==> src/rtl/switch_input_comparator.sv <==
// switch_input_comparator
// Elevator call classifier for a 4-floor car. A newly pressed floor call is
// marked for insertion at the head of the floor memory when it lies strictly
// between the car's current floor and its current trip target, in the
// direction of travel. Otherwise it is marked for appending at the tail.
// All outputs are registered, so results appear one cycle after the call.
//
// Optional feature: define SWITCH_CMP_DUP_FILTER_EN to drop calls that repeat
// the current trip target. Such a call raises dup_call instead of out_valid.
// The default build leaves the macro undefined, and dup_call is then tied 0.

module switch_input_comparator (
  input  logic       clk,
  input  logic       rst_n,
  input  logic       down_up_Flag,
  input  logic [1:0] pos0Mem,
  input  logic       down_up_Input,
  input  logic [1:0] floorCall_Input,
  input  logic [1:0] actualFloor,
  input  logic       call_valid,
  output logic [1:0] nextMemoryFloor,
  output logic       BeginEndMemory_Flag,
  output logic       out_valid,
  output logic       dup_call
);

  // Direction encoding shared by the car state and the call request.
  typedef enum logic {
    DIR_DOWN = 1'b0,
    DIR_UP   = 1'b1
  } dir_e;

  dir_e car_dir;
  dir_e call_dir;

  logic       up_between;
  logic       down_between;
  logic       head;
  logic       is_dup;

  logic [1:0] next_floor_d, next_floor_q;
  logic       begin_end_d,  begin_end_q;
  logic       out_valid_d,  out_valid_q;
  logic       dup_call_d,   dup_call_q;

  assign car_dir  = dir_e'(down_up_Flag);
  assign call_dir = dir_e'(down_up_Input);

  // Head-insert decision: the call must match the travel direction and lie
  // strictly between the current floor and the trip target. All compares are
  // unsigned 2-bit, so a call equal to either end point goes to the tail.
  always_comb begin
    up_between   = (actualFloor < floorCall_Input) && (floorCall_Input < pos0Mem);
    down_between = (pos0Mem < floorCall_Input) && (floorCall_Input < actualFloor);
    head         = ((car_dir == DIR_UP)   && (call_dir == DIR_UP)   && up_between)
                 | ((car_dir == DIR_DOWN) && (call_dir == DIR_DOWN) && down_between);
`ifdef SWITCH_CMP_DUP_FILTER_EN
    is_dup       = (floorCall_Input == pos0Mem);
`else
    is_dup       = 1'b0;
`endif
  end

  // Next-state logic: a valid call loads the data registers and pulses
  // out_valid. A filtered duplicate pulses dup_call and leaves the data alone.
  // With no call, both pulses drop and the data holds.
  always_comb begin
    // NOTE: every signal gets a default first. That keeps this combinational
    // block from inferring latches on paths that do not assign it.
    next_floor_d = next_floor_q;
    begin_end_d  = begin_end_q;
    out_valid_d  = 1'b0;
    dup_call_d   = 1'b0;
    if (call_valid) begin
      if (is_dup) begin
        dup_call_d = 1'b1;
      end else begin
        next_floor_d = floorCall_Input;
        begin_end_d  = head;
        out_valid_d  = 1'b1;
      end
    end
  end

  // Output registers. The synchronous active-low reset takes priority over a
  // call that arrives in the same cycle.
  always_ff @(posedge clk) begin
    // NOTE: sequential state uses non-blocking assignments, so every register
    // samples its pre-edge value regardless of statement order.
    if (!rst_n) begin
      next_floor_q <= 2'd0;
      begin_end_q  <= 1'b0;
      out_valid_q  <= 1'b0;
      dup_call_q   <= 1'b0;
    end else begin
      next_floor_q <= next_floor_d;
      begin_end_q  <= begin_end_d;
      out_valid_q  <= out_valid_d;
      dup_call_q   <= dup_call_d;
    end
  end

  assign nextMemoryFloor     = next_floor_q;
  assign BeginEndMemory_Flag = begin_end_q;
  assign out_valid           = out_valid_q;
  assign dup_call            = dup_call_q;

endmodule

==> config.mk <==
export PLATFORM = ihp-sg13g2
export DESIGN_NAME = switch_input_comparator
export DESIGN_NICKNAME = d
export VERILOG_FILES = /design/src/rtl/switch_input_comparator.sv
export SDC_FILE = /design/constraint.sdc
export NUM_CORES = 1
export LEC_CHECK = 0
export ABC_AREA = 1
export BUFFER_PORTS_ARGS = -buffer_cell sg13g2_buf_2
export CORE_AREA = 20 20 83 86
export CTS_BUF_LIST = sg13g2_buf_8
export DETAILED_ROUTE_END_ITERATION = 6
export DIE_AREA = 0 0 103 106
export GPL_TIMING_DRIVEN = 0
export HOLD_SLACK_MARGIN = 0.05
export SLEW_MARGIN = 25
export SYNTH_ARGS = -nofsm -noshare
export SYNTH_HDL_FRONTEND = slang
export SYNTH_SLANG_ARGS = --single-unit
==> constraint.sdc <==
create_clock -name clk -period 2 [get_ports clk]
set_clock_uncertainty 0.15 [all_clocks]
set_input_delay 0.4 -clock clk [delete_from_list [all_inputs] [get_ports clk]]
set_output_delay 0.4 -clock clk [all_outputs]
set_load 0.005 [all_outputs]
==> results, run 1 <==
- The number of sinks handled by clock tree synthesis is 4.
- The critical path goes through buf_2, inv_4, nand2_2, nand2_2, nand2_2, nor2b_2, nand2_2, a21oi_2.
- In the final layout, the share of cells above drive strength 1 is 0.508.
- Synthesis produced 41 cells.
- The first-pass GRT wire length is 1580 microns.
- The clock-pin slew reported for the worst setup and hold paths after clock tree synthesis is 20 ps.
- The detailed router finished its first iteration with 9 violations.
- The synthesized flop and latch total is 4.
- The number of clock buffers added by TritonCTS is 3.
- The initialized floorplan defines 16 standard-cell rows.
- The final setup violation count is 0.
- The startpoint identified for the worst register-to-register timing path is nextMemoryFloor[0].
- The fraction of the cycle the final worst path needs is 0.472.
- Summing all multi-input logic gate instances after layout gives around 230 sq um.
- The area growth from synthesis to final layout is 42.8%.
- The max-fanout violation count came to 0.
- Across the VDD grid, the largest voltage drop is 3.56 mV.
- The total wirelength of the detailed-routed design is 1090 microns.
- The total DRC errors in the routed layout is 0.
- Measured against its own limit, the worst slew margin works out to 0.964.
- The internal power is 0.236 mW.
- The pin count of the biggest net entering global routing is 8.
- The critical path's slowest cell is buf_2.
- The critical path's most frequent cell is nand2_2.
- After floorplanning, the core was sized to cover 0.00377 sq mm.
- After detailed routing, the average wire length per cell comes to 17.8 microns.
- At the later pin of the worst-skew pair, clock insertion delay measures 120 ps.
- The count of nets left with antenna violations once routing finished came out at 0.
- The total leakage power is 192 nW.
- The worst path required time is 1850 ps.
- The flow inserted 0 tap cells.
- In the global route stage, overall resource usage came out at 0.0153.
- The worst setup path is launched from an input port.
- The critical path in this run is classified as input port to register.
- The count of nets after finishing is 74.
- In this run, post-CTS hold repair placed 0 buffers.
- The global placer's final weighted congestion is 0.509.
- For this run, the number of Yosys warnings is 1.
- The sequential-to-total area share from yosys stat is 0.382.
- From bottom edge to top edge, the die measures 106 microns.
- The flow ran to the end, and the final reports show no timing, DRC or antenna violations.
- The area taken by flip-flops and latches is 196 sq um.
- Port buffering added 14 buffers.
- The initial antenna violation count is 0.
- The largest fanout of any net on the critical path is 4.
- The starting density of the core is 0.136.
- The total power after layout is 0.280 mW.
- The top cell types in the final layout, fill and taps aside, are buf_2, nand2_1, nand2_2.
- The distinct cell type count after synthesis is 16.
- The total Metal4 wirelength after detailed routing is 0 microns.
- The tool flagged a number of max-cap violations equal to 0.
- Power spread over the standard cell area amounts to between 300 and 400 mW/mm^2.
- The longest individual stage delay on the worst path is 80 ps.
- Dividing the synthesized area by the synthesized cell count gives 12.5 sq um.
- At the worst endpoint, the arrival time is ~800 ps.
- Of the total power, registers draw 0.407.
- The area of the mapped netlist is 513 sq um.
- Clock tree synthesis selected as its root buffer the cell buf_8.
- The switching share of power is 0.154.
- The achievable frequency is roughly 1.1 GHz.
- The ratio of routed vias to standard cells is slightly above 4.
- The sum of overflow across all layers after global routing is 0.
- The number of failing hold endpoints at the final stage was 0.
- STA classifies the critical path endpoint as a register.
- The routed via count is 252.
- The clock tree from TritonCTS is done.
- The floorplan step defined a die boundary enclosing roughly 0.011 sq mm.
- The class of the tightest hold or removal check is register to register.
- The family with the most delay on the worst path is simple AND/OR/NAND/NOR gates.
- The clock share of power is 0.492.
- Setup total negative slack on the finished layout was measured at 0 ps.
- 16 I/O pins were placed.
- The number of global-route vias before repair is 285.
- The beginning of the worst hold path is BeginEndMemory_Flag.
- The routed design uses ~580 microns of Metal3 wire.
- The most frequent standard cell in the layout excluding fill and tap cells is buf_2.
- The post-route worst hold slack is 154 ps.
- Setup repair after global routing left no endpoint under its margin.
- Detailed placement ended at an HPWL of 972 microns.
- The number of iterations in the first detailed-routing pass is 4.
- The net switching power is 0.0432 mW.
- The buffers plus inverters on the worst setup path is 2.
- The filler cells instantiated in the layout total 287.
- The clock period could shrink to 944 ps.
- The combinational cell fraction of total power is 0.102.
- The number of gates resized after CTS was 0.
- The die is 103 microns wide.
- The transition time at the pin with the least slew margin is 89.9 ps.
- The repair_antennas step left the layout with diodes totalling 0.
- The clock passes through at most 2 buffers.
- After clock tree synthesis, the setup repair step added 0 buffers.
- The final number of max-transition violations was 0.
- In this run the number of H-tree levels came out at 1.
- The critical path starts at down_up_Flag.
- The wire length on Metal2 is 510 microns.
==> area by class of cell <==
class | count | share of cell area
tie | 5 | 0.0495
multi-input combinational | 25 | 0.319
clock buffer | 3 | 0.0965
timing repair buffer | 14 | 0.173
inverter | 9 | 0.0842
buffer | 1 | 0.00990
sequential | 4 | 0.267
==> per-layer routing <==
layer	part of all wire	GRT usage	up-vias
Metal1	-	-	158
Metal2	0.47	0.0290	94
Metal3	0.53	0.0316	0
Metal4	0	0	0
Metal5	0	0	-
==> sequential cells by signal (all words and copies together), names as in the netlist <==
| name | flops |
|---|---|
| BeginEndMemory_Flag | 1 |
| out_valid | 1 |
| nextMemoryFloor | 2 |
==> synthesized netlist by cell type <==
cell type  instances  area (sq um)
tiehi              1          7.26
dfrbpq_1           4           196
tielo              1          7.26
nand2_1            8          58.1
inv_2              4          29.0
nor2_2             2          21.8
nand2_2            5          54.4
a21oi_2            1          14.5
inv_1              4          21.8
nand3_1            2          18.1
buf_1              1          7.26
nand2b_1           2          18.1
inv_4              1          10.9
nor2b_2            1          12.7
a21oi_1            2          18.1
o21ai_1            2          18.1
==> worst min-delay path, cell delays in order, from the launching register on <==
cell,delay (ps)
dfrbpq_1,170
nand2b_1,50
a21oi_2,50
==> final timing paths <==
| kind | end | cells after the start | slack, ps |
|---|---|---|---|
| worst max-delay path | BeginEndMemory_Flag | 8 | 1060 |
| worst min-delay path | BeginEndMemory_Flag | 2 | 150 |
| worst max register to register | nextMemoryFloor[0] | 2 | 1410 |
| worst min register to register | BeginEndMemory_Flag | 2 | 150 |
==> stage by stage <==
| stage | cells | setup WS, ps | instance area, sq um | utilization |
|---|---|---|---|---|
| 2_1_floorplan | 44 | 1040 | 535 | - |
| 3_3_place_gp | 58 | 935 | 662 | 0.175 |
| 3_5_place_dp | 58 | 929 | 662 | 0.175 |
| 4_1_cts | 61 | 1050 | 733 | 0.194 |
| 5_1_grt | 61 | 1010 | 733 | 0.194 |
| 6_report | 61 | 1060 | 733 | 0.194 |
==> kinds of logic (layout without fill, tap and decap cells) <==
| kind of cell | Yosys count | after routing | share of synthesized area |
|---|---|---|---|
| other | 2 | 5 | 0.0283 |
| DFF | 4 | 4 | 0.382 |
| buffers and inverters | 10 | 27 | 0.134 |
| and+or+nand+nor | 20 | 20 | 0.357 |
| AOI/OAI and AO/OA | 5 | 5 | 0.0989 |
==> power groups by stage <==
stage               clock network [mW]  logic (mW)  registers [mW]
CTS                              0.139      0.0288           0.114
detailed placement                   0      0.0288           0.114
floorplan                            0      0.0136           0.114
global placement                     0      0.0281           0.114
finish                           0.138      0.0285           0.114
global route                     0.144      0.0319           0.114
No activity file was read; power rests on OpenSTA's default activity.
==> run 2, diff against run 1 <==
--- a/config.mk
+++ b/config.mk
@@ -5,7 +5,7 @@
 export SDC_FILE = /design/constraint.sdc
 export NUM_CORES = 1
 export LEC_CHECK = 0
-export ABC_AREA = 1
+export ABC_AREA = 0
 export BUFFER_PORTS_ARGS = -buffer_cell sg13g2_buf_2
 export CORE_AREA = 20 20 83 86
 export CTS_BUF_LIST = sg13g2_buf_8
==> constraint.sdc (replaced) <==
create_clock -name clk -period 0.8 [get_ports clk]
set_clock_uncertainty 0.15 [all_clocks]
set_input_delay 0.16 -clock clk [delete_from_list [all_inputs] [get_ports clk]]
set_output_delay 0.16 -clock clk [all_outputs]
set_load 0.005 [all_outputs]
==> run 2 against run 1 <==
Final area shrank 13%. Sequential share of layout area is 4.1 points higher. Via count decreased by 27%. Die area is the same. Sequential power up 150%. Critical endpoint unchanged. Power rose by 150%. Largest cell class is now flip-flops and latches. Combinational power increased by 100%. Highest routed layer unchanged. Utilization shrank 2.6 points. Non-clock buffer count unchanged. Critical path depth down 3. Worst setup slack worse by 1000 ps. Sequential cell count did not move.
==> results, run 2 <==
- The run finished with clean final reports.
- The critical path's slowest cell is mux2_1.
- The worst hold path belongs to the class input port to register.
- The number of failing hold endpoints at the final stage was 0.
- After routing, the total negative slack on setup checks comes to 0 ps.
- The die is 103 microns wide.
- The worst pin sits at a relative slew slack of 0.944.
- The wire length on Metal2 is 383 microns.
- The clock period could shrink to 752 ps.
- The design received a total of 0 well taps at floorplan.
- The cell area that synthesis handed to floorplanning was between 400 and 500 sq um.
- The number of hold buffers added after CTS was 0.
- IR analysis of the VDD net gives a maximum drop of between 10 and 15 mV.
- Relative to the synthesized area, the layout overhead comes to 52.8%.
- At the end of the flow, the number of nets in the layout was 56.
- The vertical die dimension is around 110 microns.
- The routed via count is ~190.
- The sequential-to-total area share from yosys stat is 0.472.
- The total Metal4 wirelength after detailed routing is 0 microns.
- 16 I/O pins were placed.
- After synthesis the netlist holds a flip-flop and latch count of 4.
- STA puts the critical path data required time at 640 ps.
- The capturing element type of the critical path is a register.
- The filler-free cell count of the finished design is 43.
- The sort of element at the start of the critical path is an input port.
- Counting every instance in the synthesized netlist gives 23.
- In this run the power density over the cells is approximately 1100 mW/mm^2.
- The dominant register cell in the synthesized netlist is dfrbpq_1.
- In the final layout, flip-flops and latches occupy approximately 200 sq um.
- Counting tap cells, the placed design contains a total of 40 instances.
- The initial antenna violation count came to 0.
- The count of routing violations after the opening detailed-route iteration is 10.
- Setup violations remaining at the end of the flow were counted as 0.
- The number of inserted diodes is 0.
- The largest area contributor in the netlist is dfrbpq_1.
- The tool flagged a number of max-cap violations equal to 0.
- The achievable frequency is 1.33 GHz.
- The most frequent standard cell in the layout excluding fill and tap cells is buf_2.
- The number of iterations in the first detailed-routing pass is 2.
- The setup fix buffers added after clock tree synthesis is 0.
- During placement, the flow inserted port buffers numbering 14.
- The global placer's final weighted congestion is 0.508.
- The area share of the largest cell type after synthesis is 0.472.
- Once layout is done, the placed cells without fillers occupy 635 sq um.
- The ratio of routed vias to standard cells is 4.30.
- The number of global-route vias before repair came to 232.
- The commonest cells after synthesis are dfrbpq_1, and2_1, mux2_1.
- The clock-pin slew reported for the worst setup and hold paths after clock tree synthesis is 20 ps.
- In the routed design, unresolved DRC markers number 0.
- The number of sinks handled by clock tree synthesis is 4.
- The buffer cell driving the clock tree root is buf_8.
- The longest individual stage delay on the worst path is 170 ps.
- The most numerous cell in the Yosys netlist is dfrbpq_1.
- At the end of the flow the core is filled with cells to 0.168.
- The uppermost layer routed is Metal3.
- The signal on the critical path passes through buf_2, mux2_1, nor2_2, a22oi_1, o21ai_1.
- For this run, the number of Yosys warnings is 1.
- The multi-input combinational cells in the finished layout cover a total of 191 sq um.
- The worst setup path is of the input port to register kind.
- The final number of max-transition violations is 0.
- The detailed-route wire length per cell is 23.1 microns.
- The clock tree from TritonCTS is done.
- The total global routing track utilization is 0.0151.
- Entering global routing, the biggest net connects 5 pins.
- The max-fanout violation count is 0.
- Of the available clock period, the critical path in the final layout requires 0.939.
- In this run, CTS created clock tree buffers numbering 3.
- For this run the aggregate overflow at the end of global routing stands at 0.
- The placeable core region is roughly 0.0038 sq mm.
- In this run the static leakage power is ~200 nW.
- The number of rows created at floorplan is 16.
- The transition time at the pin with the least slew margin is 141 ps.
- In the post-synthesis netlist, the biggest area contributors are dfrbpq_1, mux2_1, and2_1, mux2_2, o21ai_1.
- The average instance in the mapped netlist occupies 18.1 sq um.
- The number of flip-flops under the largest register name is 2.
- Post-CTS repair changed the size of 0 cells.
- The die footprint is 0.0109 sq mm.
- Fill cells in the final layout number 280.
- In this run the worst path has a maximum fanout of 4.
- The total wirelength of the detailed-routed design is 995 microns.
- The starting density of the core is 0.110.
- The fraction of layout cells with a size suffix above 1 is 0.488.
- The first-pass GRT wire length is approximately 1500 microns.
- CTS built an H-tree with a depth of 1.
- Once detail routing completed, the nets flagged for antenna violations numbered 0.
- The top cell types in the final layout, fill and taps aside, are buf_2, dfrbpq_1, tiehi.
- The arrival time at the worst endpoint is between 500 and 600 ps.
- For the worst-skew pair, the clock arrives at the later sink with an insertion delay of 120 ps.
- Summing internal, switching and leakage power gives 0.688 mW.
- The routed wire length on Metal3 is around 610 microns.
- Setup repair after global routing left no endpoint under its margin.
- The deepest clock path buffer count is 2.
- The distinct cell type count after synthesis is 15.
- The cell area after placement is 564 sq um.
[run 2: changes by cell type in the layout (fill, tap and decap cells not counted), moves of 2 or more]
cell | before | now
nand3_1 | 2 | 0
nand2_1 | 8 | 0
inv_2 | 4 | 1
inv_1 | 4 | 0
nand2b_1 | 2 | 0
mux2_1 | 0 | 3
a21oi_1 | 2 | 0
nand2_2 | 5 | 0
and2_1 | 0 | 3
[run 2: layer usage]
metal	up-vias	GRT usage
Metal2	68	0.0267
Metal3	0	0.0326
Metal4	0	0
Metal1	117	-
Metal5	-	0
[run 2: kinds of logic after synthesis]
logic type | after synthesis | synth area share
other cells | 2 | 0.0349
buf+inv | 2 | 0.0349
mux | 4 | 0.179
flops | 4 | 0.472
simple gates | 8 | 0.210
compound gates | 3 | 0.0698
[run 2: worst paths after layout]
path	startpoint	to	slack, ps	depth (start not counted)
setup reg to reg	nextMemoryFloor[0]	nextMemoryFloor[0]	180	2
setup / recovery	down_up_Flag	BeginEndMemory_Flag	50	5
hold reg to reg	BeginEndMemory_Flag	BeginEndMemory_Flag	150	2
hold / removal	rst_n	nextMemoryFloor[1]	60	2
[run 2: critical path, delay by kind of cell]
kind / cells / cell delay (ps)
buffers and inverters: 1 / 70
and+or+nand+nor: 1 / 50
muxes: 1 / 170
AOI/OAI and AO/OA: 2 / 150
[run 2: final cells by class]
type                       instances  share of cell area
clock buffer                       3               0.111
timing repair buffer              14               0.200
sequential                         4               0.309
buffer                             1              0.0114
inverter                           1              0.0114
multi-input combinational         15               0.300
tie                                5              0.0571
[run 2: where the power goes]
| group | switching (mW) | internal, mW | total (mW) |
|---|---|---|---|
| Combinational | 0.0222 | 0.0354 | 0.0576 |
| Clock | 0.0733 | 0.274 | 0.348 |
| Sequential | 0.00208 | 0.281 | 0.283 |
| Total | 0.0976 | 0.590 | 0.688 |
[run 2: metrics by stage]
stage / hold slack (ps) / worst slack [ps]
3_5_place_dp: 140 / -72.0
6_report: 60.4 / 48.5
2_1_floorplan: 96.5 / 36.6
3_3_place_gp: 137 / -64.1
5_1_grt: 58.7 / 14.0
4_1_cts: 59.2 / 50.7
==> run 3, diff against run 2 <==
--- a/config.mk
+++ b/config.mk
@@ -7,10 +7,10 @@
 export LEC_CHECK = 0
 export ABC_AREA = 0
 export BUFFER_PORTS_ARGS = -buffer_cell sg13g2_buf_2
-export CORE_AREA = 20 20 83 86
+export CORE_AREA = 18 18 81 84
 export CTS_BUF_LIST = sg13g2_buf_8
 export DETAILED_ROUTE_END_ITERATION = 6
-export DIE_AREA = 0 0 103 106
+export DIE_AREA = 0 0 99 102
 export GPL_TIMING_DRIVEN = 0
 export HOLD_SLACK_MARGIN = 0.05
 export SLEW_MARGIN = 25
==> run 3 against run 2 <==
Critical path depth is the same. Wire length fell by 2.1%. Sequential share of layout area decreased by 0.52 points. Combinational power is 2% higher. Sequential power about the same. Highest routed layer unchanged. Final area up 1.7%. Power shrank 0.30%. Count of clock-buffer cells in the layout unchanged. First-iteration DRC count is 20% lower. Critical path type unchanged. Worst hold slack hardly changed. Clock power about the same.
==> results, run 3 (same netlist as run 2, synthesis figures left out) <==
- The flow ran to the end, and the final reports show no timing, DRC or antenna violations.
- The initial antenna violation count is 0.
- Summed over all layers, the global routing overflow is 0.
- For this configuration, the core starts out at a cell density of 0.104.
- The detailed-route wire length per cell is 22.7 microns.
- The number of global-route vias before repair came to 218.
- The first-pass GRT wire length is 1450 microns.
- The sort of element at the start of the critical path is an input port.
- The final number of max-transition violations was 0.
- Traced cell by cell, the critical path runs through buf_2, mux2_1, nor2_2, a22oi_1, o21ai_1.
- The number of failing hold endpoints at the final stage came to 0.
- The total power divided by cell area is 1060 mW/mm^2.
- The arrival time at the worst endpoint is 590 ps.
- The area growth from synthesis to layout is 55.5%.
- The cell area after placement is 564 sq um.
- The worst path required time is between 600 and 700 ps.
- Max-cap violations in this run came to 0.
- The max-fanout violation count is 0.
- Summed over all cells, the static leakage comes to between 200 and 250 nW.
- The ratio of routed vias to standard cells is 4.21.
- The source-to-sink clock delay at the later pin of the worst-skew pair is 120 ps.
- The net switching power is 0.0953 mW.
- The vertical die dimension is 102 microns.
- The placeable core region is between 0.004 and 0.005 sq mm.
- The critical path's slowest cell is mux2_1.
- The clock share of power is 0.502.
- The pin count of the biggest net entering global routing is 5.
- The tap cell count is 0.
- The final worst setup slack is approximately 52 ps.
- In this run the tool buffered the top-level ports with 14 buffer cells.
- For this run, the total global-route usage over all layers was measured as 0.0154.
- The setup fix buffers added after clock tree synthesis is 0.
- The root buffer cell chosen for the clock tree is buf_8.
- The type of the setup path with the least slack is input port to register.
- The die footprint is between 0.01 and 0.015 sq mm.
- Derived from the worst setup path, the maximum achievable clock frequency is between 1 and 1.5 GHz.
- The largest fanout of any net on the critical path is 4.
- After clock tree synthesis, the flow added hold-fix buffers numbering 0.
- The H-tree depth reported by CTS is 1.
- Pin placement for this block handled 16 I/O pins.
- The number of iterations in the first detailed-routing pass is 2.
- For the pin with the worst max-slew slack, the measured transition is 99.1 ps.
- Setup violations remaining at the end of the flow were counted as 0.
- The capturing element type of the critical path is a register.
- The clock period minus worst slack is ~750 ps.
- The first routing iteration left 8 violations.
- The headroom to the max-slew limit is 0.960.
- The global placer's final weighted congestion is 0.510.
- After detailed routing, the number of remaining DRC violations is 0.
- Leaving out fill and tap cells, the most frequent cells in the layout are buf_2, dfrbpq_1, tiehi.
- The internal power is 0.591 mW.
- The post-route antenna net violation count is 0.
- The combinational cell fraction of total power is 0.085.
- The longest individual stage delay on the worst path is 170 ps.
- Leaving out fill and tap cells, the most frequent cell in the layout is buf_2.
- The min-delay analysis places its worst path in the category input port to register.
- The core utilization of the finished layout is 0.161.
- The repair_antennas step left the layout with diodes totalling 0.
- The number of rows created at floorplan is 17.
- The die extent in x is ~99 microns.
- Of the total power, registers draw 0.412.
- The detailed router placed 181 vias in this run.
- Setup repair after global routing left no endpoint under its margin.
- The clock-pin slew reported for the worst setup and hold paths after clock tree synthesis is ~20 ps.
- The maximum vdd drop is 1.73 mV.
- The wire-length estimate of the detail-placed layout is 853 microns.
- The total wirelength of the detailed-routed design is 974 microns.
- The finished cells cover 646 sq um.
- The deepest clock path buffer count is 2.
- TritonCTS created 3 clock buffers.
- The clock tree from TritonCTS is done.
- The setup slack at placement is -77.3 ps.
- Of the total power, the share spent switching nets is 0.139.
- The fraction of layout cells with a size suffix above 1 is 0.512.
- In the final design database the tool counted 56 nets.
- The number of sinks handled by clock tree synthesis is 4.
- The register with the most flip-flops in the layout has 2 of them.
- The number of cells upsized or downsized after cts is 0.
- The fraction of the cycle the final worst path needs is 0.935.
==> run 3: cell types whose count changed in the layout (fill, tap and decap cells not counted) <==
cell / change
nor4_2: +1
nor4_1: -1
==> run 3: critical path, delay by kind of cell <==
kind | cells | cell delay (ps)
mux | 1 | 170
compound gates | 2 | 130
buf+inv | 1 | 80
simple gates | 1 | 50
==> run 3: metrics by stage <==
step / hold slack, ps / power, mW / cells / TNS [ps]
floorplan: 96.5 / 0.311 / 26 / 0
global placement: 143 / 0.341 / 40 / -76.7
detailed placement: 138 / 0.343 / 40 / -77.3
CTS: 58.7 / 0.691 / 43 / 0
global route: 72.9 / 0.709 / 43 / 0
finish: 60.6 / 0.686 / 43 / 0
==> run 3: final timing paths <==
kind                            start                  end  slack, ps  cells past startpoint
setup / recovery         down_up_Flag  BeginEndMemory_Flag         50                      5
hold / removal                  rst_n   nextMemoryFloor[0]         60                      2
setup reg to reg   nextMemoryFloor[0]   nextMemoryFloor[0]        190                      2
hold reg to reg   BeginEndMemory_Flag  BeginEndMemory_Flag        140                      2
==> run 3: per-layer routing <==
layer	global-route usage	vias up	wire, microns
Metal1	-	118	-
Metal2	0.0353	63	468
Metal3	0.0271	0	506
Metal4	0	0	0
Metal5	0	-	0
==> run 3: power groups by stage <==
| stage | clock (mW) | sequential, mW | combinational [mW] |
|---|---|---|---|
| 2_1_floorplan | 0 | 0.285 | 0.0263 |
| 3_3_place_gp | 0 | 0.285 | 0.0566 |
| 3_5_place_dp | 0 | 0.285 | 0.0578 |
| 4_1_cts | 0.350 | 0.283 | 0.0578 |
| 5_1_grt | 0.359 | 0.284 | 0.0663 |
| 6_report | 0.345 | 0.283 | 0.0585 |
==> run 3: final cells by class <==
| cell class | instances | area [sq um] |
|---|---|---|
| repair buffers | 14 | 127 |
| plain buffers | 1 | 7.26 |
| flip-flops and latches | 4 | 196 |
| fillers | 298 | 3360 |
| clock buffers | 3 | 70.8 |
| tie cells | 5 | 36.3 |
| inverters | 1 | 7.26 |
| multi-input cells | 15 | 201 |
